<file path="src/rtl/fft_pkg.sv">
// Shared definitions for the FFT result sink: controller state encoding and
// the bit-reversal mapping used to restore natural frequency-bin order.
package fft_pkg;

   typedef enum logic [1:0] {
      FILL  = 2'd0,
      LOAD  = 2'd1,
      DRAIN = 2'd2
   } fft_state_e;

   // Reverses the low n bits of k; bits at and above n come back as zero.
   function automatic logic [7:0] bitrev(input logic [7:0] k, input int n);
      logic [7:0] r;
      r = '0;
      for (int i = 0; i < 8; i++) begin
         if (i < n) r[i] = k[n - 1 - i];
      end
      return r;
   endfunction

endpackage

</file>
<file path="src/rtl/fft_sink_buf.sv">
// Frame buffer for the FFT sink: PNT x 32 register array with one write port
// and one registered read port whose output holds until the next read.
module fft_sink_buf
   import fft_pkg::*;
#(
   parameter int PNT = 16,
   parameter int N   = $clog2(PNT)
) (
   input  logic          clk,
   input  logic          rst,
   input  logic          we,
   input  logic [N-1:0]  waddr,
   input  logic [31:0]   wdata,
   input  logic          re,
   input  logic [N-1:0]  raddr,
   output logic [31:0]   rdata
);

   logic [31:0] mem_q [PNT];
   logic [31:0] rdata_d;
   logic [31:0] rdata_q;

   // Contents are don't-care after reset, so the array itself has no reset.
   always_ff @(posedge clk) begin
      if (we) mem_q[waddr] <= wdata;
   end

   always_comb begin
      rdata_d = rdata_q;
      if (re) rdata_d = mem_q[raddr];
   end

   always_ff @(posedge clk) begin
      if (rst) rdata_q <= '0;
      else     rdata_q <= rdata_d;
   end

   assign rdata = rdata_q;

endmodule

</file>
<file path="src/rtl/fft_out_sink.sv">
// Receives one FFT output frame over s_vld/s_rdy, stores it (bit-reversal
// undone when BITREV=1) and replays it in natural bin order over m_vld/m_rdy.
module fft_out_sink
   import fft_pkg::*;
#(
   parameter int PNT    = 16,
   parameter int N      = $clog2(PNT),
   parameter int BITREV = 1,
   parameter int FCW    = 16
) (
   input  logic           clk,
   input  logic           rst,
   input  logic           s_vld,
   output logic           s_rdy,
   input  logic [31:0]    s_data,
   output logic           m_vld,
   input  logic           m_rdy,
   output logic [31:0]    m_data,
   output logic [N-1:0]   m_idx,
   output logic           m_last,
   output logic [FCW-1:0] frame_cnt,
   output logic           busy
);

   // Handshake rule on both sides: a word moves on a rising edge where vld
   // and rdy are both high; vld/data hold while rdy is low, and neither
   // ready nor valid is a combinational function of the opposite signal.

   localparam logic [N-1:0] LAST_IDX = N'(PNT - 1);

   fft_state_e     state_q, state_d;
   logic [N-1:0]   wcnt_q, wcnt_d;
   logic [N-1:0]   rcnt_q, rcnt_d;
   logic           s_rdy_q, s_rdy_d;
   logic           m_vld_q, m_vld_d;
   logic [N-1:0]   m_idx_q, m_idx_d;
   logic           m_last_q, m_last_d;
   logic [FCW-1:0] frame_cnt_q, frame_cnt_d;
   logic           busy_q, busy_d;

   logic           buf_we;
   logic           buf_re;
   logic [N-1:0]   buf_waddr;
   logic [N-1:0]   buf_raddr;
   logic [N-1:0]   rcnt_nxt;

   assign rcnt_nxt  = rcnt_q + N'(1);
   assign buf_waddr = (BITREV != 0) ? N'(bitrev(8'(wcnt_q), N)) : wcnt_q;

   always_comb begin
      state_d     = state_q;
      wcnt_d      = wcnt_q;
      rcnt_d      = rcnt_q;
      s_rdy_d     = s_rdy_q;
      m_vld_d     = m_vld_q;
      m_idx_d     = m_idx_q;
      m_last_d    = m_last_q;
      frame_cnt_d = frame_cnt_q;
      buf_we      = 1'b0;
      buf_re      = 1'b0;
      buf_raddr   = '0;
      unique case (state_q)
         FILL: begin
            s_rdy_d = 1'b1;
            m_vld_d = 1'b0;
            if (s_vld && s_rdy_q) begin
               buf_we = 1'b1;
               if (wcnt_q == LAST_IDX) begin
                  wcnt_d  = '0;
                  s_rdy_d = 1'b0;
                  state_d = LOAD;
               end else begin
                  wcnt_d = wcnt_q + N'(1);
               end
            end
         end
         LOAD: begin
            s_rdy_d   = 1'b0;
            buf_re    = 1'b1;
            buf_raddr = '0;
            m_idx_d   = '0;
            m_last_d  = (PNT == 1);
            m_vld_d   = 1'b1;
            state_d   = DRAIN;
         end
         DRAIN: begin
            s_rdy_d = 1'b0;
            if (m_vld_q && m_rdy) begin
               if (m_last_q) begin
                  m_vld_d     = 1'b0;
                  m_last_d    = 1'b0;
                  rcnt_d      = '0;
                  frame_cnt_d = frame_cnt_q + FCW'(1);
                  s_rdy_d     = 1'b1;
                  state_d     = FILL;
               end else begin
                  rcnt_d    = rcnt_nxt;
                  buf_re    = 1'b1;
                  buf_raddr = rcnt_nxt;
                  m_idx_d   = rcnt_nxt;
                  m_last_d  = (rcnt_nxt == LAST_IDX);
               end
            end
         end
         default: state_d = FILL;
      endcase
      // Computed from next-state values so busy stays a plain flop output.
      busy_d = (state_d != FILL) || (wcnt_d != '0);
   end

   always_ff @(posedge clk) begin
      if (rst) begin
         state_q     <= FILL;
         wcnt_q      <= '0;
         rcnt_q      <= '0;
         s_rdy_q     <= 1'b0;
         m_vld_q     <= 1'b0;
         m_idx_q     <= '0;
         m_last_q    <= 1'b0;
         frame_cnt_q <= '0;
         busy_q      <= 1'b0;
      end else begin
         state_q     <= state_d;
         wcnt_q      <= wcnt_d;
         rcnt_q      <= rcnt_d;
         s_rdy_q     <= s_rdy_d;
         m_vld_q     <= m_vld_d;
         m_idx_q     <= m_idx_d;
         m_last_q    <= m_last_d;
         frame_cnt_q <= frame_cnt_d;
         busy_q      <= busy_d;
      end
   end

   fft_sink_buf #(.PNT(PNT), .N(N)) u_buf (
      .clk   (clk),
      .rst   (rst),
      .we    (buf_we),
      .waddr (buf_waddr),
      .wdata (s_data),
      .re    (buf_re),
      .raddr (buf_raddr),
      .rdata (m_data)
   );

   assign s_rdy     = s_rdy_q;
   assign m_vld     = m_vld_q;
   assign m_idx     = m_idx_q;
   assign m_last    = m_last_q;
   assign frame_cnt = frame_cnt_q;
   assign busy      = busy_q;

endmodule

</file>
<file path="config.mk">
export PLATFORM = ihp-sg13g2
export DESIGN_NAME = fft_out_sink
export DESIGN_NICKNAME = d
export VERILOG_FILES = /design/src/rtl/fft_pkg.sv /design/src/rtl/fft_sink_buf.sv /design/src/rtl/fft_out_sink.sv
export SDC_FILE = /design/constraint.sdc
export NUM_CORES = 1
export LEC_CHECK = 0
export ABC_AREA = 1
export BUFFER_PORTS_ARGS = -buffer_cell sg13g2_buf_4
export CAP_MARGIN = 20
export CORE_MARGIN = 25
export CORE_UTILIZATION = 60
export CTS_CLUSTER_DIAMETER = 150
export DETAILED_ROUTE_END_ITERATION = 12
export MAX_ROUTING_LAYER = Metal4
export PLACE_DENSITY_LB_ADDON = 0.08
export SYNTH_ARGS = -nofsm -noshare
export SYNTH_HDL_FRONTEND = slang
export SYNTH_HIERARCHICAL = 1
export SYNTH_SLANG_ARGS = --single-unit
</file>
<file path="constraint.sdc">
create_clock -name clk -period 3.07 [get_ports clk]
set_input_delay 0.614 -clock clk [delete_from_list [all_inputs] [get_ports clk]]
set_output_delay 0.614 -clock clk [all_outputs]
set_load 0.05 [all_outputs]
</file>
==> results.ini, run 1 <==
[status]
status=finished with violations
violations=fanout limit

[clock_network]
cts_tree=done
cts_root_buf=buf_16
clk_latency_ns=0.34
post_cts.repair.setup_buffers=0
cts_made_buffers=90
cts_buffer_depth=3
h-tree-depth=4
path_clk_slew_ns=0.02
cts_hold_buf=0
postCtsResizedCells=0
clock_sinks=578

[drt]
dr.pass1.iters=5
wl_metal4_um=5765
drt-initial-drc-count=1572
wl_metal2_um=58330
drc_errors=0
routed-wl-metal3_um=46750
wire_per_inst_um=25.49
drt-total-wl_um=110800
final_antenna_net_count=0
via_per_inst=5.718
vias=24866

[logic_synthesis]
synth.area.top_cells=dfrbpq_1, nand2_1, o21ai_1, nand3_1, buf_8
synth_top_area_frac=0.5249
synth_cells=3442
synth_area_mm2=0.05394
avgSynthCellArea_um2=15.67
synthDistinctLibCells=32
ys_ff_latch=578
yosysSeqAreaShare=0.5249
yosys_warnings=4
synth_largest_area_cell=dfrbpq_1

[floorplan]
die_w_um=349.8
die-area_mm2=0.1224
tapCellCount=0
start_util=0.6118
pin_count=92
std_cell_rows=78
core_area_mm2=0.08817
die_height_um=349.8

[pwr]
leakage_nw=1956
p_total_mw=18.34
ir_drop_uv=8008
power_density_mw_per_mm2=294.9

[setup_path]
critPathCaptureType=flip-flop
worst-setup-path-type=input pin to flip-flop
cp_max_fo=8
critPathRequiredTime_ns=3.29
start_kind=input pin
worstPathArrival_ns=2.57

[timing]
slew_viol_final=0
period_share=0.7665
fmax_mhz=425.0
rsz0062_at_grt=no
setup_slack_ns=0.7170
finalHoldViolations=0
drv_fanout=1
min_period_ns=2.353
fin_setup_tns_ns=0
worst_pin_slew_ns=0.5451
setup_viol=0
relSlewSlack=0.7826
fin_skew_ns=0.008590

[final_layout]
fillers=4255
diodes=0
area_growth_pct=15.30
ff_latch_area_mm2=0.02832
nNetsFinal=4379
final_common_cell=nand2_1
final_cell_mix=nand2_1, dfrbpq_1, tiehi, o21ai_1, buf_1
final_core_util=0.7055
drive_gt1_frac=0.07404
multi_input_area_mm2=0.01938

[hold_path]
hold_path_class=flip-flop to flip-flop

[global_routing]
antenna_found_initial=0
grt_start_max_net_pins=17
grt_pass1_wl_um=171100
grt_usage=0.1627
grt-ovfl-total=0
grt_pass1_vias=24603

[place]
io_buffers=91
post-place-ws_ns=0.3747
gp_congestion=0.5992
dpl.hpwl_um=84860

[run]
drv_cap=0

## cell type report
class                   count  area share
multi-input cells        2364      0.3116
repair buffers            514     0.07485
flip-flops and latches    578      0.4552
inverters                 217     0.01937
clock buffers              98     0.07147
tie cells                 578     0.06744
## cells in the mapped netlist, drive strengths merged
master	n
xor2	1
nand2b	32
nand4	3
buf	281
a21oi	128
xnor2	3
tiehi	2
nand3	265
nor3	28
nand2	1170
a21o	1
dfrbpq	578
nor2	176
and3	2
nor2b	29
o21ai	512
inv	217
and2	13
nand3b	1
## metrics by stage
| step | instance area (um^2) | hold slack [ns] | instances |
|---|---|---|---|
| 3_5_place_dp | 57750 | 0.2801 | 4251 |
| 6_report | 62200 | 0.2866 | 4349 |
| 4_1_cts | 62200 | 0.2884 | 4349 |
| 3_3_place_gp | 57750 | 0.2744 | 4251 |
| 2_1_floorplan | 58120 | 0.2650 | 4018 |
| 5_1_grt | 62200 | 0.2987 | 4349 |
## logic make-up after synthesis
group | share of synthesized area
simple gates | 0.2477
compound gates | 0.1106
flops | 0.5249
buf+inv | 0.1155
xor+xnor | 0.001076
other cells | 0.0002691
## flip-flops by register name, indices dropped and copies added (netlist names)
| signal | flops |
|---|---|
| u_buf/mem_q | 512 |
| u_buf/rdata | 32 |
| frame_cnt | 16 |
| m_idx | 4 |
| rcnt_q | 4 |
| wcnt_q | 4 |
| state_q | 2 |
| busy | 1 |
| m_last | 1 |
| m_vld | 1 |
| s_rdy | 1 |
## worst max-delay path, stage by stage
cell     delay [ns]
buf_4          0.07
inv_1          0.03
nor3_1         0.13
inv_1          0.12
nor2_1         0.15
nand2_1        0.12
inv_1          0.14
buf_4          0.17
buf_1          0.19
buf_2          0.15
buf_1          0.18
nand2_1        0.12
nand3_1        0.08
nand2_1        0.06
a21oi_1        0.07
nand2_1        0.06
nor2b_2        0.09
nor2_2         0.04
## final timing paths
path | from | endpoint | slack (ns) | cells after the start
max reg2reg | state_q[0]$_SDFF_PP0_ | u_buf/rdata[24]$_SDFFE_PP0P_ | 0.77 | 18
min | u_buf/mem_q[8][2]$_DFFE_PP_ | u_buf/mem_q[8][2]$_DFFE_PP_ | 0.29 | 2
max | m_rdy | u_buf/rdata[24]$_SDFFE_PP0P_ | 0.72 | 18
min reg2reg | u_buf/mem_q[8][2]$_DFFE_PP_ | u_buf/mem_q[8][2]$_DFFE_PP_ | 0.29 | 2
## routing by layer
layer,GRT usage,vias to the layer above,share of wire
Metal5,-,-,0
Metal4,0.002625,0,0.052
Metal3,0.1790,768,0.42
Metal2,0.3024,11398,0.53
Metal1,-,12700,-
## power breakdown
part | internal (mW) | switching, mW
combinational | 0.278 | 0.487
clock | 4.63 | 2.28
sequential | 10.5 | 0.113
Power figures use the tool's default switching activity.
==> inputs of run 2 (changes only) <==
==> constraint.sdc (replaced) <==
create_clock -name clk -period 2.3 [get_ports clk]
set_input_delay 0.46 -clock clk [delete_from_list [all_inputs] [get_ports clk]]
set_output_delay 0.46 -clock clk [all_outputs]
set_load 0.05 [all_outputs]
==> run 2 against run 1 <==
Against the previous run:
- the flow still finishes with violations (fanout limit)
- flip-flop and latch count unchanged
- first-iteration DRC count is 11% lower
- wire length grew 0.10%
- clock power grew 34%
- worst setup slack got worse by 0.47 ns
- critical path type is now flip-flop to flip-flop
==> results.ini, run 2 (synthesized netlist as in run 1, its figures left out) <==
[place]
dpl.hpwl_um=84240  ; -0.73%
post-place-ws_ns=0.05881  ; -0.3159 ns
io_buffers=91  ; unchanged
gp_congestion=0.6089  ; +1.6%
place_area_mm2=0.05873  ; +1.7%
placed_cells=4298  ; +1.1%

[global_routing]
grt-ovfl-total=0  ; unchanged
grt_pass1_vias=24845  ; +0.98%
grt_usage=0.1632  ; +0.0005413
grt_start_max_net_pins=17  ; unchanged
antenna_found_initial=0  ; unchanged
grt_pass1_wl_um=171900  ; +0.43%

[setup_path]
r2r_slack_ns=0.25  ; -0.52 ns
critPathLaunch=state_q[1]$_SDFF_PP0_
critPathCaptureType=flip-flop
path_cells=nand2_2, nor3_1, inv_1, nor2_1, nand2_1, inv_1, buf_8, buf_8, buf_2, buf_2, buf_1, nand2_1, nand3_1, nand3_1, nand3_1, nand2_1, a21oi_2
critPathRequiredTime_ns=2.51  ; -0.78 ns
worst-setup-path-type=flip-flop to flip-flop
crit_family=simple AND/OR/NAND/NOR gates
cp_max_fo=8  ; unchanged
slowest_delay_ns=0.23  ; +0.04 ns
path_buf_inv=7  ; -1
start_kind=flip-flop
cp_slowest_cell=dfrbpq_1
worstPathArrival_ns=2.26  ; -0.31 ns
r2r-start=state_q[1]$_SDFF_PP0_

[final_layout]
design_area_mm2=0.06317  ; +1.6%
ff_latch_area_mm2=0.02832  ; unchanged
largest_reg_flops=512  ; unchanged
fillers=4150  ; -2.5%
diodes=0  ; unchanged
final_core_util=0.7165  ; +0.01105
final_common_cell=nand2_1
final_cell_mix=nand2_1, dfrbpq_1, tiehi, o21ai_1, buf_1
drive_gt1_frac=0.09281  ; +0.01877
fin_cells=4396  ; +1.1%
nNetsFinal=4426  ; +1.1%
largest_register=u_buf/mem_q
area_growth_pct=17.11
multi_input_area_mm2=0.01938  ; unchanged

[pwr]
leakage_nw=1928  ; -1.5%
p_total_mw=24.49  ; +34%
power_density_mw_per_mm2=387.7  ; +31%
ir_drop_uv=8877  ; +11%

[timing]
drv_fanout=1  ; unchanged
holdWs_ns=0.2815  ; -0.005135 ns
setup_viol=0  ; unchanged
rsz0062_at_grt=no
fin_skew_ns=0.01304  ; +0.004453 ns
fin_setup_tns_ns=0  ; unchanged
min_period_ns=2.048
period_share=0.8905
fmax_mhz=488.2
setup_slack_ns=0.2518  ; -0.4652 ns
finalHoldViolations=0  ; unchanged
worst_pin_slew_ns=0.3094  ; -0.2357 ns
relSlewSlack=0.8766  ; +0.09399
slew_viol_final=0  ; unchanged

[hold_path]
hold_path_class=input pin to flip-flop
min-delay-start=rst

[clock_network]
postCtsResizedCells=0  ; unchanged
h-tree-depth=4  ; unchanged
path_clk_slew_ns=0.02  ; about the same
cts_buffer_depth=3  ; unchanged
cts_root_buf=buf_16
clock_sinks=578  ; unchanged
cts_hold_buf=0  ; unchanged
cts_tree=done
clk_latency_ns=0.34  ; about the same
post_cts.repair.setup_buffers=0  ; unchanged
cts_made_buffers=90  ; unchanged

[floorplan]
die_height_um=349.8  ; unchanged
tapCellCount=0  ; unchanged
die_w_um=349.8  ; unchanged
pin_count=92  ; unchanged
core_area_mm2=0.08817  ; unchanged
std_cell_rows=78  ; unchanged
start_util=0.6118  ; unchanged
die-area_mm2=0.1224  ; unchanged

[status]
status=finished with violations
violations=fanout limit

[drt]
drt-initial-drc-count=1395  ; -11%
wire_per_inst_um=25.24  ; -0.97%
drt-total-wl_um=111000  ; +0.10%
dr.pass1.iters=5  ; unchanged
via_per_inst=5.646  ; -1.2%
final_antenna_net_count=0  ; unchanged
drc_errors=0  ; unchanged
vias=24822  ; -0.18%

[run]
drv_cap=0  ; unchanged

-- run 2: final cells by class --
class                           count  area share
Tie cell                          578     0.06640
Multi-Input combinational cell   2364      0.3068
Inverter                          217     0.01907
Timing Repair Buffer              561     0.08912
Sequential cell                   578      0.4482
Clock buffer                       98     0.07037
-- run 2: routing by layer --
metal	wire, um	global-route usage	vias to the layer above
Metal5	0	-	-
Metal3	47420	0.1827	645
Metal1	-	-	12770
Metal2	58820	0.2993	11407
Metal4	4724	0.002867	0
-- run 2: worst paths after layout --
path / end / depth (start not counted)
setup / recovery: u_buf/rdata[29]$_SDFFE_PP0P_ / 17
hold / removal: frame_cnt[11]$_SDFFE_PP0P_ / 2
setup reg to reg: u_buf/rdata[29]$_SDFFE_PP0P_ / 17
hold reg to reg: u_buf/mem_q[2][15]$_DFFE_PP_ / 2
-- run 2: worst reg2reg max path: cells and delay by family, from the launching register on --
| family | cells | stage delay (ns) |
|---|---|---|
| AO/OA/AOI/OAI | 1 | 0.06 |
| buffers and inverters | 7 | 0.72 |
| flip-flops | 1 | 0.23 |
| AND/OR/NAND/NOR | 9 | 0.92 |
-- run 2: report_power, final --
part | switching, mW | internal [mW]
Sequential | 0.151 | 14.1
Combinational | 0.645 | 0.373
Clock | 3.06 | 6.18
==> inputs of run 3 (changes only) <==
--- a/config.mk
+++ b/config.mk
@@ -8,7 +8,6 @@
 export ABC_AREA = 1
 export BUFFER_PORTS_ARGS = -buffer_cell sg13g2_buf_4
 export CAP_MARGIN = 20
-export CORE_MARGIN = 25
 export CORE_UTILIZATION = 60
 export CTS_CLUSTER_DIAMETER = 150
 export DETAILED_ROUTE_END_ITERATION = 12
==> run 3 against run 2 <==
Against the previous run:
- the run still ends with fanout limit unresolved
- via count is 0.10% higher
- combinational power hardly changed
- critical path depth is 1 higher
- flip-flop and latch count stayed put
- first-iteration DRC count is 14% higher
- non-clock buffer count is 7 lower
- sequential power hardly changed
- hold slack better by 0.0029 ns
- clock power hardly changed
- wire length is 1.7% lower
- fmax is 2.4% higher
- critical endpoint is now u_buf/rdata[26]$_SDFFE_PP0P_
- largest power group unchanged
==> results.ini, run 3 (synthesized netlist as in run 1, its figures left out) <==
[status]
status=finished with violations
violations=fanout limit

[setup_path]
start_kind=flip-flop
path_cells=inv_2, nand2_2, nor3_1, inv_1, nor2_1, nand2_2, inv_1, buf_8, inv_8, buf_1, buf_1, nand2_1, nand3_1, nand2_1, a21oi_1, nand2_1, nor2b_2, nor2_2
slowest_delay_ns=0.20  ; -0.03 ns
worst-setup-path-type=flip-flop to flip-flop
crit_family=simple AND/OR/NAND/NOR gates
crit_top_cell=nand2_1
critPathRequiredTime_ns=2.52  ; about the same
worstPathArrival_ns=2.22  ; -0.04 ns
cp_max_fo=8  ; unchanged
critPathCaptureType=flip-flop
path_buf_inv=7  ; unchanged
cp_slowest_cell=dfrbpq_1

[final_layout]
fin_cells=4389  ; -0.16%
design_area_mm2=0.06313  ; about the same
area_growth_pct=17.03  ; about the same
largest_register=u_buf/mem_q
final_cell_mix=nand2_1, dfrbpq_1, tiehi, o21ai_1, buf_1
diodes=0  ; unchanged
fillers=4138  ; -0.29%
final_common_cell=nand2_1
ff_latch_area_mm2=0.02832  ; unchanged
largest_reg_flops=512  ; unchanged
multi_input_area_mm2=0.01939  ; about the same
nNetsFinal=4419  ; -0.16%
drive_gt1_frac=0.09023  ; -0.002586

[clock_network]
cts_tree=done
post_cts.repair.setup_buffers=0  ; unchanged
cts_buffer_depth=3  ; unchanged
clock_sinks=578  ; unchanged
clk_latency_ns=0.34  ; about the same
cts_root_buf=buf_16
h-tree-depth=4  ; unchanged
cts_made_buffers=90  ; unchanged
path_clk_slew_ns=0.02  ; about the same

[place]
placed_cells=4291  ; -0.16%
dpl.hpwl_um=83000  ; -1.5%
gp_congestion=0.5512  ; -9.5%
post-place-ws_ns=0.01148  ; -0.04732 ns
place_area_mm2=0.05868  ; about the same
io_buffers=91  ; unchanged

[timing]
finalHoldViolations=0  ; unchanged
fin_setup_tns_ns=0  ; unchanged
fin_skew_ns=0.01134  ; -0.001701 ns
setup_viol=0  ; unchanged
holdWs_ns=0.2844  ; +0.002906 ns
fmax_mhz=499.8  ; +2.4%
slew_viol_final=0  ; unchanged
worst_pin_slew_ns=0.4233  ; +0.1139 ns
min_period_ns=2.001  ; -0.04723 ns
setup_slack_ns=0.2990  ; +0.04723 ns
period_share=0.8700  ; -0.02053
relSlewSlack=0.8312  ; -0.04544
drv_fanout=1  ; unchanged
rsz0062_at_grt=no

[floorplan]
tapCellCount=0  ; unchanged
die-area_mm2=0.1121  ; -8.4%
core_area_mm2=0.08831  ; +0.16%
die_w_um=334.8  ; -4.3%
std_cell_rows=78  ; unchanged
die_height_um=334.8  ; -4.3%
pin_count=92  ; unchanged
start_util=0.6108  ; -0.0009805

[global_routing]
grt_usage=0.1747  ; +0.01141
grt_pass1_vias=24747  ; -0.39%
antenna_found_initial=0  ; unchanged
grt_start_max_net_pins=17  ; unchanged
grt_pass1_wl_um=169200  ; -1.5%
grt-ovfl-total=0  ; unchanged

[drt]
routed-wl-metal3_um=45970  ; -3.1%
drt-total-wl_um=109100  ; -1.7%
drc_errors=0  ; unchanged
wl_metal2_um=56690  ; -3.6%
wl_metal4_um=6398  ; +35%
final_antenna_net_count=0  ; unchanged
via_per_inst=5.661  ; +0.26%
dr.pass1.iters=5  ; unchanged
wire_per_inst_um=24.85  ; -1.6%
vias=24848  ; +0.10%
drt-initial-drc-count=1584  ; +14%

[pwr]
power_frac_clock=0.377  ; about the same
internal-power_mw=20.63  ; about the same
p_switching_mw=3.850  ; -0.22%
leakage_nw=1947  ; +1.0%
pwr-share-seq=0.581  ; about the same
power_density_mw_per_mm2=387.9  ; about the same
ir_drop_uv=6532  ; -26%
switching_share=0.1572  ; -0.0003117
comb_power_share=0.042  ; about the same

[run]
drv_cap=0  ; unchanged

[hold_path]
hold_path_class=flip-flop to flip-flop

-- run 3: worst reg2reg max path: stages, from the launching register on --
cell	delay [ns]
dfrbpq_1	0.20
inv_2	0.06
nand2_2	0.07
nor3_1	0.13
inv_1	0.07
nor2_1	0.15
nand2_2	0.10
inv_1	0.08
buf_8	0.10
inv_8	0.05
buf_1	0.19
buf_1	0.19
nand2_1	0.07
nand3_1	0.10
nand2_1	0.06
a21oi_1	0.06
nand2_1	0.05
nor2b_2	0.12
nor2_2	0.03
-- run 3: what timing repair did --
action | CTS | global route
hold buffers | 0 | 0
setup endpoints to repair | 0 | 3
hold endpoints to repair | 0 | 0
gates resized for setup | 0 | 1
-- run 3: routing by layer --
layer   part of all wire  up-vias  global-route usage
Metal1                 -    12786                   -
Metal5                 0        -                   -
Metal4             0.059        0            0.006296
Metal3              0.42      785              0.1942
Metal2              0.52    11277              0.3184
-- run 3: cell type report --
type                            instances  share of cell area
Tie cell                              578             0.06645
Inverter                              217             0.01908
Clock buffer                           98             0.07042
Timing Repair Buffer                  554             0.08841
Sequential cell                       578              0.4485
Multi-Input combinational cell       2364              0.3071
-- run 3: power groups by stage --
| stage | Combinational [mW] | Sequential, mW | Clock (mW) |
|---|---|---|---|
| 2_1_floorplan | 0.759 | 14.3 | 0 |
| 3_3_place_gp | 0.963 | 14.3 | 0 |
| 3_5_place_dp | 0.993 | 14.3 | 0 |
| 4_1_cts | 1.00 | 14.2 | 9.28 |
| 5_1_grt | 1.17 | 14.3 | 9.65 |
| 6_report | 1.03 | 14.2 | 9.23 |
-- run 3: final timing paths --
kind	startpoint	to	slack (ns)	depth (start not counted)
max	state_q[0]$_SDFF_PP0_	u_buf/rdata[26]$_SDFFE_PP0P_	0.30	18
min	u_buf/mem_q[15][25]$_DFFE_PP_	u_buf/mem_q[15][25]$_DFFE_PP_	0.28	2
max reg2reg	state_q[0]$_SDFF_PP0_	u_buf/rdata[26]$_SDFFE_PP0P_	0.30	18
min reg2reg	u_buf/mem_q[15][25]$_DFFE_PP_	u_buf/mem_q[15][25]$_DFFE_PP_	0.28	2
-- run 3: per-stage QoR --
step / power [mW] / utilization
6_report: 24.49 / 0.7148
5_1_grt: 25.07 / 0.7148
4_1_cts: 24.51 / 0.7148
3_5_place_dp: 15.32 / 0.6645
3_3_place_gp: 15.28 / 0.6645
2_1_floorplan: 15.04 / -
